<file path="src/rtl/sc_speedsched_pkg.sv">
// ============================================================================
// sc_speedsched_pkg : shared types and default periods for the speed scheduler
// Revision: 1.0
// ============================================================================
`default_nettype none

package sc_speedsched_pkg;

  localparam int TIER_IDX_W = 3;

  // Default tier periods in 50 MHz clock cycles.
  localparam logic [31:0] CLK50_P350MS = 32'd17_500_000;
  localparam logic [31:0] CLK50_P300MS = 32'd15_000_000;
  localparam logic [31:0] CLK50_P250MS = 32'd12_500_000;

  typedef enum logic [1:0] {
    IDLE  = 2'd0,
    RUN   = 2'd1,
    PAUSE = 2'd2,
    DONE  = 2'd3
  } state_t;

endpackage

`default_nettype wire

</file>
<file path="src/rtl/sc_speedsched_tick_counter.sv">
// ============================================================================
// sc_speedsched_tick_counter : free-running period counter with terminal strobe
// Revision: 1.0
// ============================================================================
`default_nettype none

module sc_speedsched_tick_counter #(
  parameter int PERIOD_WIDTH = 32
) (
  input  logic                    clk,
  input  logic                    rst_n,
  input  logic                    i_en,
  input  logic                    i_clear,
  input  logic [PERIOD_WIDTH-1:0] i_period,
  output logic                    o_tc
);

  logic [PERIOD_WIDTH-1:0] r_count;
  logic                    w_at_end;

  // ">=" lets a period that shrinks under the count fire at once instead of wrapping.
  assign w_at_end = (r_count >= (i_period - PERIOD_WIDTH'(1)));
  assign o_tc     = i_en & w_at_end;

  always_ff @(posedge clk or negedge rst_n) begin
    if (!rst_n) begin
      r_count <= '0;
    end else if (i_clear || o_tc) begin
      r_count <= '0;
    end else if (i_en) begin
      r_count <= r_count + PERIOD_WIDTH'(1);
    end
  end

endmodule

`default_nettype wire

</file>
<file path="src/rtl/sc_speed_scheduler.sv">
// ============================================================================
// sc_speed_scheduler : level-to-tier decode, LOAD pacing and tier mux select.
// Optional boost input enabled by macro SC_SPEEDSCHED_BOOST_EN.
// Revision: 1.0
// ============================================================================
`default_nettype none

module sc_speed_scheduler
  import sc_speedsched_pkg::*;
#(
  parameter int                              TIERS          = 3,
  parameter int                              LEVEL_WIDTH    = 8,
  parameter int                              PERIOD_WIDTH   = 32,
  parameter logic [TIERS*LEVEL_WIDTH-1:0]    TIER_MAX_LEVEL = {8'd59, 8'd32, 8'd10},
  parameter logic [TIERS*PERIOD_WIDTH-1:0]   TIER_PERIOD    = {CLK50_P250MS, CLK50_P300MS, CLK50_P350MS}
) (
  input  logic                   SC_SPEEDSCHED_CLOCK_50,
  input  logic                   SC_SPEEDSCHED_RESET_InLow,
  input  logic                   SC_SPEEDSCHED_START_InLow,
  input  logic                   SC_SPEEDSCHED_CLEAR_InHigh,
  input  logic                   SC_SPEEDSCHED_PAUSE_InHigh,
`ifdef SC_SPEEDSCHED_BOOST_EN
  input  logic                   SC_SPEEDSCHED_BOOST_InHigh,
`endif
  input  logic [LEVEL_WIDTH-1:0] SC_SPEEDSCHED_LEVEL,
  output logic                   SC_SPEEDSCHED_LOAD_OutHigh,
  output logic [TIERS-1:0]       SC_SPEEDSCHED_MUXSEL,
  output logic [2:0]             SC_SPEEDSCHED_TIER,
  output logic                   SC_SPEEDSCHED_TIERCHG_OutHigh,
  output logic                   SC_SPEEDSCHED_RUNNING_OutHigh,
  output logic                   SC_SPEEDSCHED_DONE_OutHigh
);

  state_t                  r_state, w_state_nxt;
  logic [TIER_IDX_W-1:0]   r_tier_q, w_tier_q_nxt;
  logic [TIERS-1:0]        r_muxsel, w_muxsel_nxt;
  logic                    r_load, w_load_nxt;
  logic                    r_tierchg, w_tierchg_nxt;

  logic [TIER_IDX_W-1:0]   w_tier;
  logic                    w_beyond;
  logic [TIERS-1:0]        w_onehot;
  logic [PERIOD_WIDTH-1:0] w_p_base, w_p_eff, w_period;
  logic                    w_cnt_en, w_cnt_clr, w_tc;

  // Beyond the last tier the index clamps to the top tier.
  always_comb begin
    w_tier = TIER_IDX_W'(TIERS - 1);
    for (int i = TIERS - 1; i >= 0; i--) begin
      if (SC_SPEEDSCHED_LEVEL <= TIER_MAX_LEVEL[i*LEVEL_WIDTH +: LEVEL_WIDTH]) begin
        w_tier = TIER_IDX_W'(i);
      end
    end
  end

  assign w_beyond = (SC_SPEEDSCHED_LEVEL > TIER_MAX_LEVEL[(TIERS-1)*LEVEL_WIDTH +: LEVEL_WIDTH]);

  always_comb begin
    w_onehot = '0;
    w_p_base = '0;
    for (int i = 0; i < TIERS; i++) begin
      w_onehot[i] = (w_tier == TIER_IDX_W'(i));
      if (r_tier_q == TIER_IDX_W'(i)) begin
        w_p_base = TIER_PERIOD[i*PERIOD_WIDTH +: PERIOD_WIDTH];
      end
    end
  end

  assign w_p_eff = (w_p_base == '0) ? PERIOD_WIDTH'(1) : w_p_base;

`ifdef SC_SPEEDSCHED_BOOST_EN
  logic [PERIOD_WIDTH-1:0] w_p_half;
  assign w_p_half = w_p_eff >> 1;
  assign w_period = !SC_SPEEDSCHED_BOOST_InHigh ? w_p_eff :
                    (w_p_half == '0)            ? PERIOD_WIDTH'(1) : w_p_half;
`else
  assign w_period = w_p_eff;
`endif

  sc_speedsched_tick_counter #(
    .PERIOD_WIDTH (PERIOD_WIDTH)
  ) u_tick_counter (
    .clk      (SC_SPEEDSCHED_CLOCK_50),
    .rst_n    (SC_SPEEDSCHED_RESET_InLow),
    .i_en     (w_cnt_en),
    .i_clear  (w_cnt_clr),
    .i_period (w_period),
    .o_tc     (w_tc)
  );

  always_comb begin
    w_state_nxt   = r_state;
    w_tier_q_nxt  = r_tier_q;
    w_muxsel_nxt  = r_muxsel;
    w_load_nxt    = 1'b0;
    w_tierchg_nxt = 1'b0;
    w_cnt_en      = 1'b0;
    w_cnt_clr     = 1'b0;

    if (SC_SPEEDSCHED_CLEAR_InHigh) begin
      w_state_nxt  = IDLE;
      w_tier_q_nxt = '0;
      w_muxsel_nxt = '0;
      w_cnt_clr    = 1'b1;
    end else begin
      case (r_state)
        IDLE: begin
          w_cnt_clr = 1'b1;
          if (!SC_SPEEDSCHED_START_InLow) begin
            w_tier_q_nxt = w_tier;
            w_muxsel_nxt = w_onehot;
            w_state_nxt  = w_beyond ? DONE : RUN;
          end
        end
        RUN, PAUSE: begin
          if (w_beyond) begin
            w_state_nxt = DONE;
            w_cnt_clr   = 1'b1;
          end else if (w_tier != r_tier_q) begin
            // Tier change outranks pause and terminal count; state is kept.
            w_tier_q_nxt  = w_tier;
            w_muxsel_nxt  = w_onehot;
            w_tierchg_nxt = 1'b1;
            w_cnt_clr     = 1'b1;
          end else if (r_state == PAUSE) begin
            if (!SC_SPEEDSCHED_PAUSE_InHigh) begin
              w_state_nxt = RUN;
            end
          end else if (SC_SPEEDSCHED_PAUSE_InHigh) begin
            w_state_nxt = PAUSE;
          end else begin
            w_cnt_en   = 1'b1;
            w_load_nxt = w_tc;
          end
        end
        DONE: begin
          w_cnt_clr = 1'b1;
        end
        default: begin
          w_state_nxt = IDLE;
          w_cnt_clr   = 1'b1;
        end
      endcase
    end
  end

  always_ff @(posedge SC_SPEEDSCHED_CLOCK_50 or negedge SC_SPEEDSCHED_RESET_InLow) begin
    if (!SC_SPEEDSCHED_RESET_InLow) begin
      r_state   <= IDLE;
      r_tier_q  <= '0;
      r_muxsel  <= '0;
      r_load    <= 1'b0;
      r_tierchg <= 1'b0;
    end else begin
      r_state   <= w_state_nxt;
      r_tier_q  <= w_tier_q_nxt;
      r_muxsel  <= w_muxsel_nxt;
      r_load    <= w_load_nxt;
      r_tierchg <= w_tierchg_nxt;
    end
  end

  assign SC_SPEEDSCHED_LOAD_OutHigh    = r_load;
  assign SC_SPEEDSCHED_TIERCHG_OutHigh = r_tierchg;
  assign SC_SPEEDSCHED_MUXSEL          = r_muxsel;
  assign SC_SPEEDSCHED_TIER            = r_tier_q;
  assign SC_SPEEDSCHED_RUNNING_OutHigh = (r_state == RUN) || (r_state == PAUSE);
  assign SC_SPEEDSCHED_DONE_OutHigh    = (r_state == DONE);

endmodule

`default_nettype wire

</file>
<file path="config.mk">
export PLATFORM = asap7
export DESIGN_NAME = sc_speed_scheduler
export DESIGN_NICKNAME = d
export VERILOG_FILES = /design/src/rtl/sc_speedsched_pkg.sv /design/src/rtl/sc_speedsched_tick_counter.sv /design/src/rtl/sc_speed_scheduler.sv
export SDC_FILE = /design/constraint.sdc
export NUM_CORES = 1
export LEC_CHECK = 0
export BUFFER_PORTS_ARGS = -buffer_cell BUFx2_ASAP7_75t_R
export CAP_MARGIN = 20
export CORE_AREA = 1 1 9.8 10
export CORNER = WC
export CTS_CLUSTER_DIAMETER = 25
export CTS_CLUSTER_SIZE = 25
export DETAILED_ROUTE_END_ITERATION = 6
export DIE_AREA = 0 0 10.8 11
export GPL_TIMING_DRIVEN = 0
export PLACE_DENSITY = 0.74
export SETUP_SLACK_MARGIN = 2.0
export SYNTH_ARGS = -nofsm -noshare
export SYNTH_HDL_FRONTEND = slang
export SYNTH_SLANG_ARGS = --single-unit
</file>
<file path="constraint.sdc">
# times in ps, capacitances in fF
create_clock -name SC_SPEEDSCHED_CLOCK_50 -period 699 [get_ports SC_SPEEDSCHED_CLOCK_50]
set_input_delay 34.95 -clock SC_SPEEDSCHED_CLOCK_50 [delete_from_list [all_inputs] [get_ports SC_SPEEDSCHED_CLOCK_50]]
set_output_delay 34.95 -clock SC_SPEEDSCHED_CLOCK_50 [all_outputs]
set_load 2 [all_outputs]
</file>
==> metrics.txt, run 1 <==
Via Count 3154; IO buf count 20; largest net degree at the start of global routing 40; MaxCap Viol Count 0; worst skew pair latency 81 ps; maximum clock frequency 1470 MHz; H-Tree Depth 2; Simple-Gate Fraction of Synth Area 28.3%; Reg2Reg Depth 9; routed len/inst 1.80 um; final net count 397; WS Path Type reg2reg; most frequent cells in the layout BUFx2 (59), DFFASRHQNx1 (39), TIEHIx1 (39); Max FO, Critical Path 10; synthesized flop and latch total 39; main combinational cell family by area after synthesis simple AND/OR/NAND/NOR gates; leak pwr 544 nW; Slew @ Worst Pin 258 ps; area share of fa/ha/maj cells after synthesis 0%; # rows 33; post-synthesis sequential area ratio 35.9%; RSZ-0062 raised after global routing false; GP Congestion 0.563; Final ANT Viol Nets 0; final hold violations 0; Overflow after GRT 0; Die X 10.8 um; post-synthesis xor/xnor area fraction 5.07%; post-synthesis compound-gate area fraction 20.6%; clk slew on worst S/H paths 57 ps; Slew headroom 19.4%; P per Cell Area 1700 mW/mm^2; CP endpoint kind register; Area Overhead vs Synth 14.8%; 1st-iter DRT viols 77; vias in the first global route 2939; hold path depth 4; Clk pwr share 29.9%; Avg Synthesized Cell Area 0.132 um^2; worst vdd ir 0.695 mV; Seq pwr share 39.1%; first-pass iteration count of the detailed router 4; post-DP HPWL 585 um; CTS Sinks 39; first-pass GRT wire length 1.34 mm; Pint 0.0472 mW; Post-Route Skew 8.71 ps; Initial Util 52.8%; gr usage total 8.62%; Core ar. 77.9 um^2; synthesized area 41.1 um^2; commonest non-fill, non-tap cell in the layout BUFx2; post-cts resize count 0; ant diodes 0; ys flop type DFFASRHQNx1; Sw Ratio 40.5%; NetSw 0.0324 mW; die height 11 um; TNS Setup 0 ps; Critical Path RT 756 ps; max-slew violations 0; crit path launch type register; post-synthesis cell count 312; Post-Route WL 808 um; vias per cell 7.01; die area 119 um^2; Async S/R FF share, synth 100%; final setup fails 0; Ys Warns 1; period utilisation layout 97.5%; clock buffer depth 2; share of cells above drive strength 1 38.0%; Post-Layout Cell Count 450; CP Data Arrival Time 739 ps; cts bufs inserted 5; Root Buffer BUFx2; Tightest Hold Check Type in2reg; CTS tree done; Comb pwr share 31.0%; placed cells 436; status completed; min Tclk post-route 682 ps; io pins 23; count of cell types in the netlist 37; # DRC 0
per-layer routing:
layer	wire length (um)	up-vias	share of wire, %	track usage, %
M1	-	1209	-	-
M2	301	1719	37	20.1
M3	415	195	51	17.7
M4	69	31	8.5	2.21
M5	21	0	2.6	1.85
M6	0	0	0	0
M7	0	-	0	0
cell usage after synthesis (4+ instances only):
cell	instances	area, um^2
OR5x1	8	0.933
OA21x2	6	0.612
AND2x2	18	1.57
DFFASRHQNx1	39	14.8
BUFx6f	5	0.729
OAI21x1	16	1.87
XOR2x2	8	1.28
OR4x2	5	0.583
AO22x1	5	0.656
XNOR2x2	5	0.802
OA211x2	18	2.10
BUFx2	27	1.97
OR3x1	20	1.75
NAND2x1	13	1.14
AND4x1	5	0.510
OR2x2	11	0.962
AO21x1	14	1.22
AND3x1	16	1.40
OR4x1	12	1.22
INVx1	29	1.27
AO32x1	5	0.583
AO222x2	4	0.700
NOR2x1	9	0.787
sequential cells by signal, indices dropped and copies added (netlist names):
signal,cells
SC_SPEEDSCHED_LOAD_OutHigh,1
u_tick_counter.r_count,32
SC_SPEEDSCHED_MUXSEL,3
r_state,2
SC_SPEEDSCHED_TIERCHG_OutHigh,1
area by class of cell:
type | instances | area (um^2)
fill | 457 | 30.7
multi-input combinational | 209 | 22.2
sequential | 39 | 14.8
buffer | 33 | 2.80
timing repair buffer | 27 | 1.97
tap | 66 | 1.92
tie | 40 | 1.75
inverter | 29 | 1.27
clock buffer | 5 | 0.365
clock inverter | 2 | 0.160
worst max-delay path, stage by stage (launching register included):
cell and delay, ps:
DFFASRHQNx1 124, OR5x1 85, OR4x2 86, OR5x1 81, BUFx6f 37, OR5x1 80, OR3x2 71, OAI21x1 24
OA211x2 44, BUFx6f 24
stage by stage:
step                cell area (um^2)  hold WS [ps]  power [mW]  setup WS [ps]  utilization [%]
floorplan                       42.8          6.70      0.0508           50.8                -
global placement                46.2          74.0      0.0564           20.6             59.3
detailed placement              46.2          75.0      0.0567           22.3             59.3
CTS                             46.9          17.0      0.0806           9.72             60.2
global route                    47.2          17.8      0.0835           10.9             60.6
finish                          47.2          18.6      0.0801           17.4             60.6
power groups by stage:
| stage | registers, mW | logic [mW] | clock network, mW |
|---|---|---|---|
| 2_1_floorplan | 0.0322 | 0.0186 | 0 |
| 3_3_place_gp | 0.0324 | 0.0240 | 0 |
| 5_1_grt | 0.0315 | 0.0263 | 0.0258 |
| 6_report | 0.0314 | 0.0249 | 0.0239 |
| 3_5_place_dp | 0.0324 | 0.0243 | 0 |
| 4_1_cts | 0.0314 | 0.0246 | 0.0247 |
path summary, 6_finish.rpt:
check / start / endpoint / slack, ps
max: u_tick_counter.r_count[1]$_DFFE_PN0P_ / u_tick_counter.r_count[30]$_DFFE_PN0P_ / 17
min: SC_SPEEDSCHED_CLEAR_InHigh / SC_SPEEDSCHED_MUXSEL[2]$_DFFE_PN0P_ / 19
max reg2reg: u_tick_counter.r_count[1]$_DFFE_PN0P_ / u_tick_counter.r_count[30]$_DFFE_PN0P_ / 17
min reg2reg: u_tick_counter.r_count[3]$_DFFE_PN0P_ / u_tick_counter.r_count[3]$_DFFE_PN0P_ / 109
max in group asynchronous: SC_SPEEDSCHED_RESET_InLow / u_tick_counter.r_count[9]$_DFFE_PN0P_ / 617
min in group asynchronous: SC_SPEEDSCHED_RESET_InLow / u_tick_counter.r_count[26]$_DFFE_PN0P_ / 20
logic make-up (layout without fill, tap and decap cells):
family | Yosys count | in the layout
compound gates | 73 | 73
buf+inv | 62 | 96
other cells | 2 | 40
flops | 39 | 39
xor+xnor | 13 | 13
simple gates | 123 | 123
repair_timing:
item,CTS,global route
endpoints found under the setup margin,0,3
hold endpoints to repair,3,0
setup buffers,0,4
hold buffers,3,0
Power figures use the tool's default switching activity.
==> inputs of run 2 (changes only) <==
--- a/config.mk
+++ b/config.mk
@@ -7,12 +7,12 @@
 export LEC_CHECK = 0
 export BUFFER_PORTS_ARGS = -buffer_cell BUFx2_ASAP7_75t_R
 export CAP_MARGIN = 20
-export CORE_AREA = 1 1 9.8 10
+export CORE_AREA = 1 1 11.5 8.6
 export CORNER = WC
 export CTS_CLUSTER_DIAMETER = 25
 export CTS_CLUSTER_SIZE = 25
 export DETAILED_ROUTE_END_ITERATION = 6
-export DIE_AREA = 0 0 10.8 11
+export DIE_AREA = 0 0 12.5 9.6
 export GPL_TIMING_DRIVEN = 0
 export PLACE_DENSITY = 0.74
 export SETUP_SLACK_MARGIN = 2.0
==> metrics.txt, run 2 (same netlist as run 1, synthesis figures left out) <==
CTS Sinks 39; CTS tree done; Tot Pwr 0.0854 mW; min Tclk post-route 687 ps; FF-to-FF setup slack 12 ps; Die X 12.5 um; final hold violations 5; fillers 414; Slew @ Worst Pin 275 ps; ant diodes 0; period utilisation layout 98.3%; vias in the first global route 2865; P per Cell Area 1810 mW/mm^2; gr usage total 8.81%; failing checks negative hold slack; final setup fails 0; Core ar. 76.0 um^2; final net count 397; CP endpoint u_tick_counter.r_count[31]$_DFFE_PN0P_; worst vdd ir 0.789 mV; most frequent cells in the layout BUFx2 (61), DFFASRHQNx1 (39), TIEHIx1 (39); status complete, but fails checks; Reg2Reg Depth 10; Post-Route Skew 8.86 ps; cts bufs inserted 5; M4 Wirelength 110 um; # rows 27; RSZ-0062 raised after global routing false; max-slew violations 0; 1st-iter DRT viols 88; clock buffer depth 2; M3 wire len 378 um; share of cells above drive strength 1 38.2%; IO buf count 20; vias per cell 7.43; beginning of the critical path u_tick_counter.r_count[3]$_DFFE_PN0P_; WL M2 329 um; GP Congestion 0.564; CP Data Arrival Time 741 ps; CP endpoint kind register; TNS Setup 0 ps; die area 120 um^2; Root Buffer BUFx2; io pins 23; H-Tree Depth 2; Max FO, Critical Path 10; post-DP HPWL 616 um; WS Path Type reg2reg; first-pass iteration count of the detailed router 3; Crit Reg-Reg Startpoint u_tick_counter.r_count[3]$_DFFE_PN0P_; Tightest Hold Check Type in2async; final hold slack -2.82 ps; first-pass GRT wire length 1.34 mm; maximum clock frequency 1460 MHz; Final ANT Viol Nets 0; crit path launch type register; Critical Path RT 753 ps; Post-Route WL 838 um; largest register by flop count u_tick_counter.r_count; Overflow after GRT 0; largest net degree at the start of global routing 40; clk slew on worst S/H paths 57 ps; commonest non-fill, non-tap cell in the layout BUFx2; worst skew pair latency 81 ps; Largest register FFs 32; MaxCap Viol Count 0; Via Count 3263; Initial Util 54.2%; die height 9.60 um; leak pwr 549 nW; Reg2Reg Capture Point u_tick_counter.r_count[31]$_DFFE_PN0P_; Area Overhead vs Synth 14.4%; routed len/inst 1.91 um; Slew headroom 14.1%; # DRC 0
==> run 2: layout make-up <==
class / count / area (um^2) / share of cell area [%]
plain buffers: 33 / 2.80 / 5.95
clock buffers: 8 / 0.714 / 1.52
inverters: 29 / 1.27 / 2.70
multi-input cells: 209 / 22.2 / 47.2
flip-flops and latches: 39 / 14.8 / 31.4
well taps: 54 / 1.57 / 3.35
tie cells: 40 / 1.75 / 3.72
repair buffers: 27 / 1.97 / 4.18
==> run 2: what timing repair did <==
action,in CTS,in global routing
setup buffers,2,4
setup endpoints to repair,2,3
hold buffers,1,0
resized for setup,0,0
hold endpoints to repair,1,0
pin swaps,0,3
==> run 2: critical path, cell delays in order, from the launching register on <==
cell,delay [ps]
DFFASRHQNx1,111
OR5x1,97
OR4x2,87
OR5x1,84
BUFx6f,38
OR5x1,81
OR2x2,43
BUFx6f,31
OAI21x1,17
OA211x2,42
BUFx6f,23
==> run 2: routing by layer <==
metal | global-route usage [%] | up-vias | share of wire, %
M1 | - | 1210 | -
M2 | 22.5 | 1787 | 39
M3 | 15.7 | 241 | 45
M4 | 3.13 | 25 | 13
M5 | 1.91 | 0 | 2.3
M6 | 0 | 0 | 0
M7 | 0 | - | 0
==> run 2: through the flow <==
step                worst slack (ps)  utilization, %  cells  cell area (um^2)  hold slack (ps)
floorplan                       50.8               -    350              42.8             6.70
global placement                15.2            60.3    424              45.8             77.7
detailed placement              14.2            60.3    424              45.8             82.4
CTS                             7.19            61.6    435              46.8             1.85
global route                    1.31            61.9    439              47.1             4.89
finish                          11.8            61.9    439              47.1            -2.82
==> run 2: worst min-delay path by stage <==
stage / depth (start not counted) / to / startpoint
2_1_floorplan: 0 / SC_SPEEDSCHED_LOAD_OutHigh$_DFF_PN0_ / SC_SPEEDSCHED_RESET_InLow
3_3_place_gp: 2 / r_state[0]$_DFFE_PN0P_ / SC_SPEEDSCHED_CLEAR_InHigh
3_5_place_dp: 2 / r_state[0]$_DFFE_PN0P_ / SC_SPEEDSCHED_CLEAR_InHigh
4_1_cts: 1 / u_tick_counter.r_count[3]$_DFFE_PN0P_ / SC_SPEEDSCHED_RESET_InLow
5_1_grt: 1 / u_tick_counter.r_count[3]$_DFFE_PN0P_ / SC_SPEEDSCHED_RESET_InLow
6_report: 1 / u_tick_counter.r_count[4]$_DFFE_PN0P_ / SC_SPEEDSCHED_RESET_InLow
==> run 2: report_power, final <==
| group | total [mW] | switching, mW | internal, mW |
|---|---|---|---|
| Clock | 0.0290 | 0.0164 | 0.0126 |
| Sequential | 0.0314 | 0.00121 | 0.0301 |
| Combinational | 0.0250 | 0.0145 | 0.0101 |
| Total | 0.0854 | 0.0321 | 0.0527 |
==> inputs of run 3 (changes only) <==
--- a/config.mk
+++ b/config.mk
@@ -9,6 +9,7 @@
 export CAP_MARGIN = 20
 export CORE_AREA = 1 1 11.5 8.6
 export CORNER = WC
+export CTS_BUF_LIST = BUFx8_ASAP7_75t_R
 export CTS_CLUSTER_DIAMETER = 25
 export CTS_CLUSTER_SIZE = 25
 export DETAILED_ROUTE_END_ITERATION = 6
==> metrics.txt, run 3 (same netlist as run 1, synthesis figures left out) <==
status completed; area of the multi-input gates 22.2 um^2; post-cts resize count 0; CTS tree done; worst vdd ir 0.963 mV; # rows 27; crit path launch type register; Tightest Hold Check Type in2reg; Slew headroom 14.9%; period utilisation layout 97.6%; CP endpoint kind register; IO buf count 20; clock buffer depth 2; Post-Route WL 831 um; die height 9.60 um; # DRC 0; Core ar. 76.0 um^2; Root Buffer BUFx8; first-pass GRT wire length 1.33 mm; Post-Route Skew 3.20 ps; final setup fails 0; routed len/inst 1.90 um; first-pass iteration count of the detailed router 4; io pins 23; final net count 395; Register Area 14.8 um^2; cts bufs inserted 5; commonest non-fill, non-tap cell in the layout BUFx2; min Tclk post-route 682 ps; Area Overhead vs Synth 14.8%; MaxCap Viol Count 0; Die X 12.5 um; maximum clock frequency 1470 MHz; TNS Setup 0 ps; Max FO, Critical Path 10; max-slew violations 0; most frequent cells in the layout BUFx2 (52), DFFASRHQNx1 (39), TIEHIx1 (39); 1st-iter DRT viols 70; Initial Util 54.2%; hold buffer count at CTS 0; share of cells above drive strength 1 37.3%; H-Tree Depth 2; WS Path Type reg2reg; post-DP HPWL 616 um; fillers 410; Slew @ Worst Pin 272 ps; CP Data Arrival Time 721 ps; die area 120 um^2; Critical Path RT 738 ps; vias per cell 7.42; largest register by flop count u_tick_counter.r_count; Final ANT Viol Nets 0; Via Count 3244; P per Cell Area 1980 mW/mm^2; Overflow after GRT 0; Largest register FFs 32; largest net degree at the start of global routing 40; leak pwr 553 nW; vias in the first global route 2842; gr usage total 8.80%; GP Congestion 0.564; RSZ-0062 raised after global routing false; worst skew pair latency 68 ps; final hold slack 7.50 ps; ant diodes 0; final hold violations 0; clk slew on worst S/H paths 23 ps; CTS Sinks 39
==> run 3: changes by cell type in the layout (fill, tap and decap cells not counted), sizes merged <==
| cell | before | now |
|---|---|---|
| INV | 29 | 32 |
| BUF | 68 | 63 |
==> run 3: layout make-up <==
class	count	area share, %
Tie cell	40	3.70
Clock inverter	3	0.309
Sequential cell	39	31.3
Timing Repair Buffer	25	3.86
Buffer	33	5.93
Inverter	29	2.69
Multi-Input combinational cell	209	47.0
Clock buffer	5	1.85
Tap cell	54	3.33
==> run 3: power breakdown <==
part | switching (mW) | leakage, nW | total [mW] | internal (mW)
combinational | 0.0143 | 463 | 0.0248 | 0.0101
sequential | 0.00122 | 72.0 | 0.0317 | 0.0304
clock | 0.0174 | 17.9 | 0.0371 | 0.0197
==> run 3: path summary, 6_finish.rpt <==
path | startpoint | endpoint | slack [ps] | cells past startpoint
setup / recovery | u_tick_counter.r_count[3]$_DFFE_PN0P_ | u_tick_counter.r_count[30]$_DFFE_PN0P_ | 17 | 9
hold / removal | SC_SPEEDSCHED_CLEAR_InHigh | r_state[0]$_DFFE_PN0P_ | 7 | 2
setup reg to reg | u_tick_counter.r_count[3]$_DFFE_PN0P_ | u_tick_counter.r_count[30]$_DFFE_PN0P_ | 17 | 9
hold reg to reg | u_tick_counter.r_count[3]$_DFFE_PN0P_ | u_tick_counter.r_count[3]$_DFFE_PN0P_ | 110 | 2
max in group asynchronous | SC_SPEEDSCHED_RESET_InLow | SC_SPEEDSCHED_MUXSEL[0]$_DFFE_PN0P_ | 620 | 1
min in group asynchronous | SC_SPEEDSCHED_RESET_InLow | u_tick_counter.r_count[4]$_DFFE_PN0P_ | 22 | 1
==> run 3: stage by stage <==
| stage | power (mW) | utilization (%) | instance area [um^2] | setup WS [ps] | cells |
|---|---|---|---|---|---|
| floorplan | 0.0508 | - | 42.8 | 50.8 | 350 |
| global placement | 0.0567 | 60.3 | 45.8 | 15.2 | 424 |
| detailed placement | 0.0570 | 60.3 | 45.8 | 14.2 | 424 |
| CTS | 0.0937 | 61.7 | 46.9 | 7.52 | 432 |
| global route | 0.0970 | 62.2 | 47.2 | 4.54 | 437 |
| finish | 0.0937 | 62.2 | 47.2 | 16.8 | 437 |
==> run 3: metal layers <==
| layer | routed length (um) | track usage, % |
|---|---|---|
| M7 | 0 | 0 |
| M5 | 21 | 2.24 |
| M4 | 113 | 2.76 |
| M3 | 364 | 15.3 |
| M6 | 0 | 0 |
| M2 | 331 | 23.0 |
==> run 3: critical path, cell delays in order, from the launching register on <==
cell and delay [ps]:
DFFASRHQNx1 103, OR5x1 96, OR4x2 86, OR5x1 86, BUFx6f 39, OR5x1 81, OR3x2 71, OAI21x1 23
OA211x2 43, BUFx6f 24
==> run 3: timing repair <==
item	4_1_cts	5_1_grt
endpoints found under the hold margin	0	0
setup buffers	0	5
setup endpoints to repair	0	4
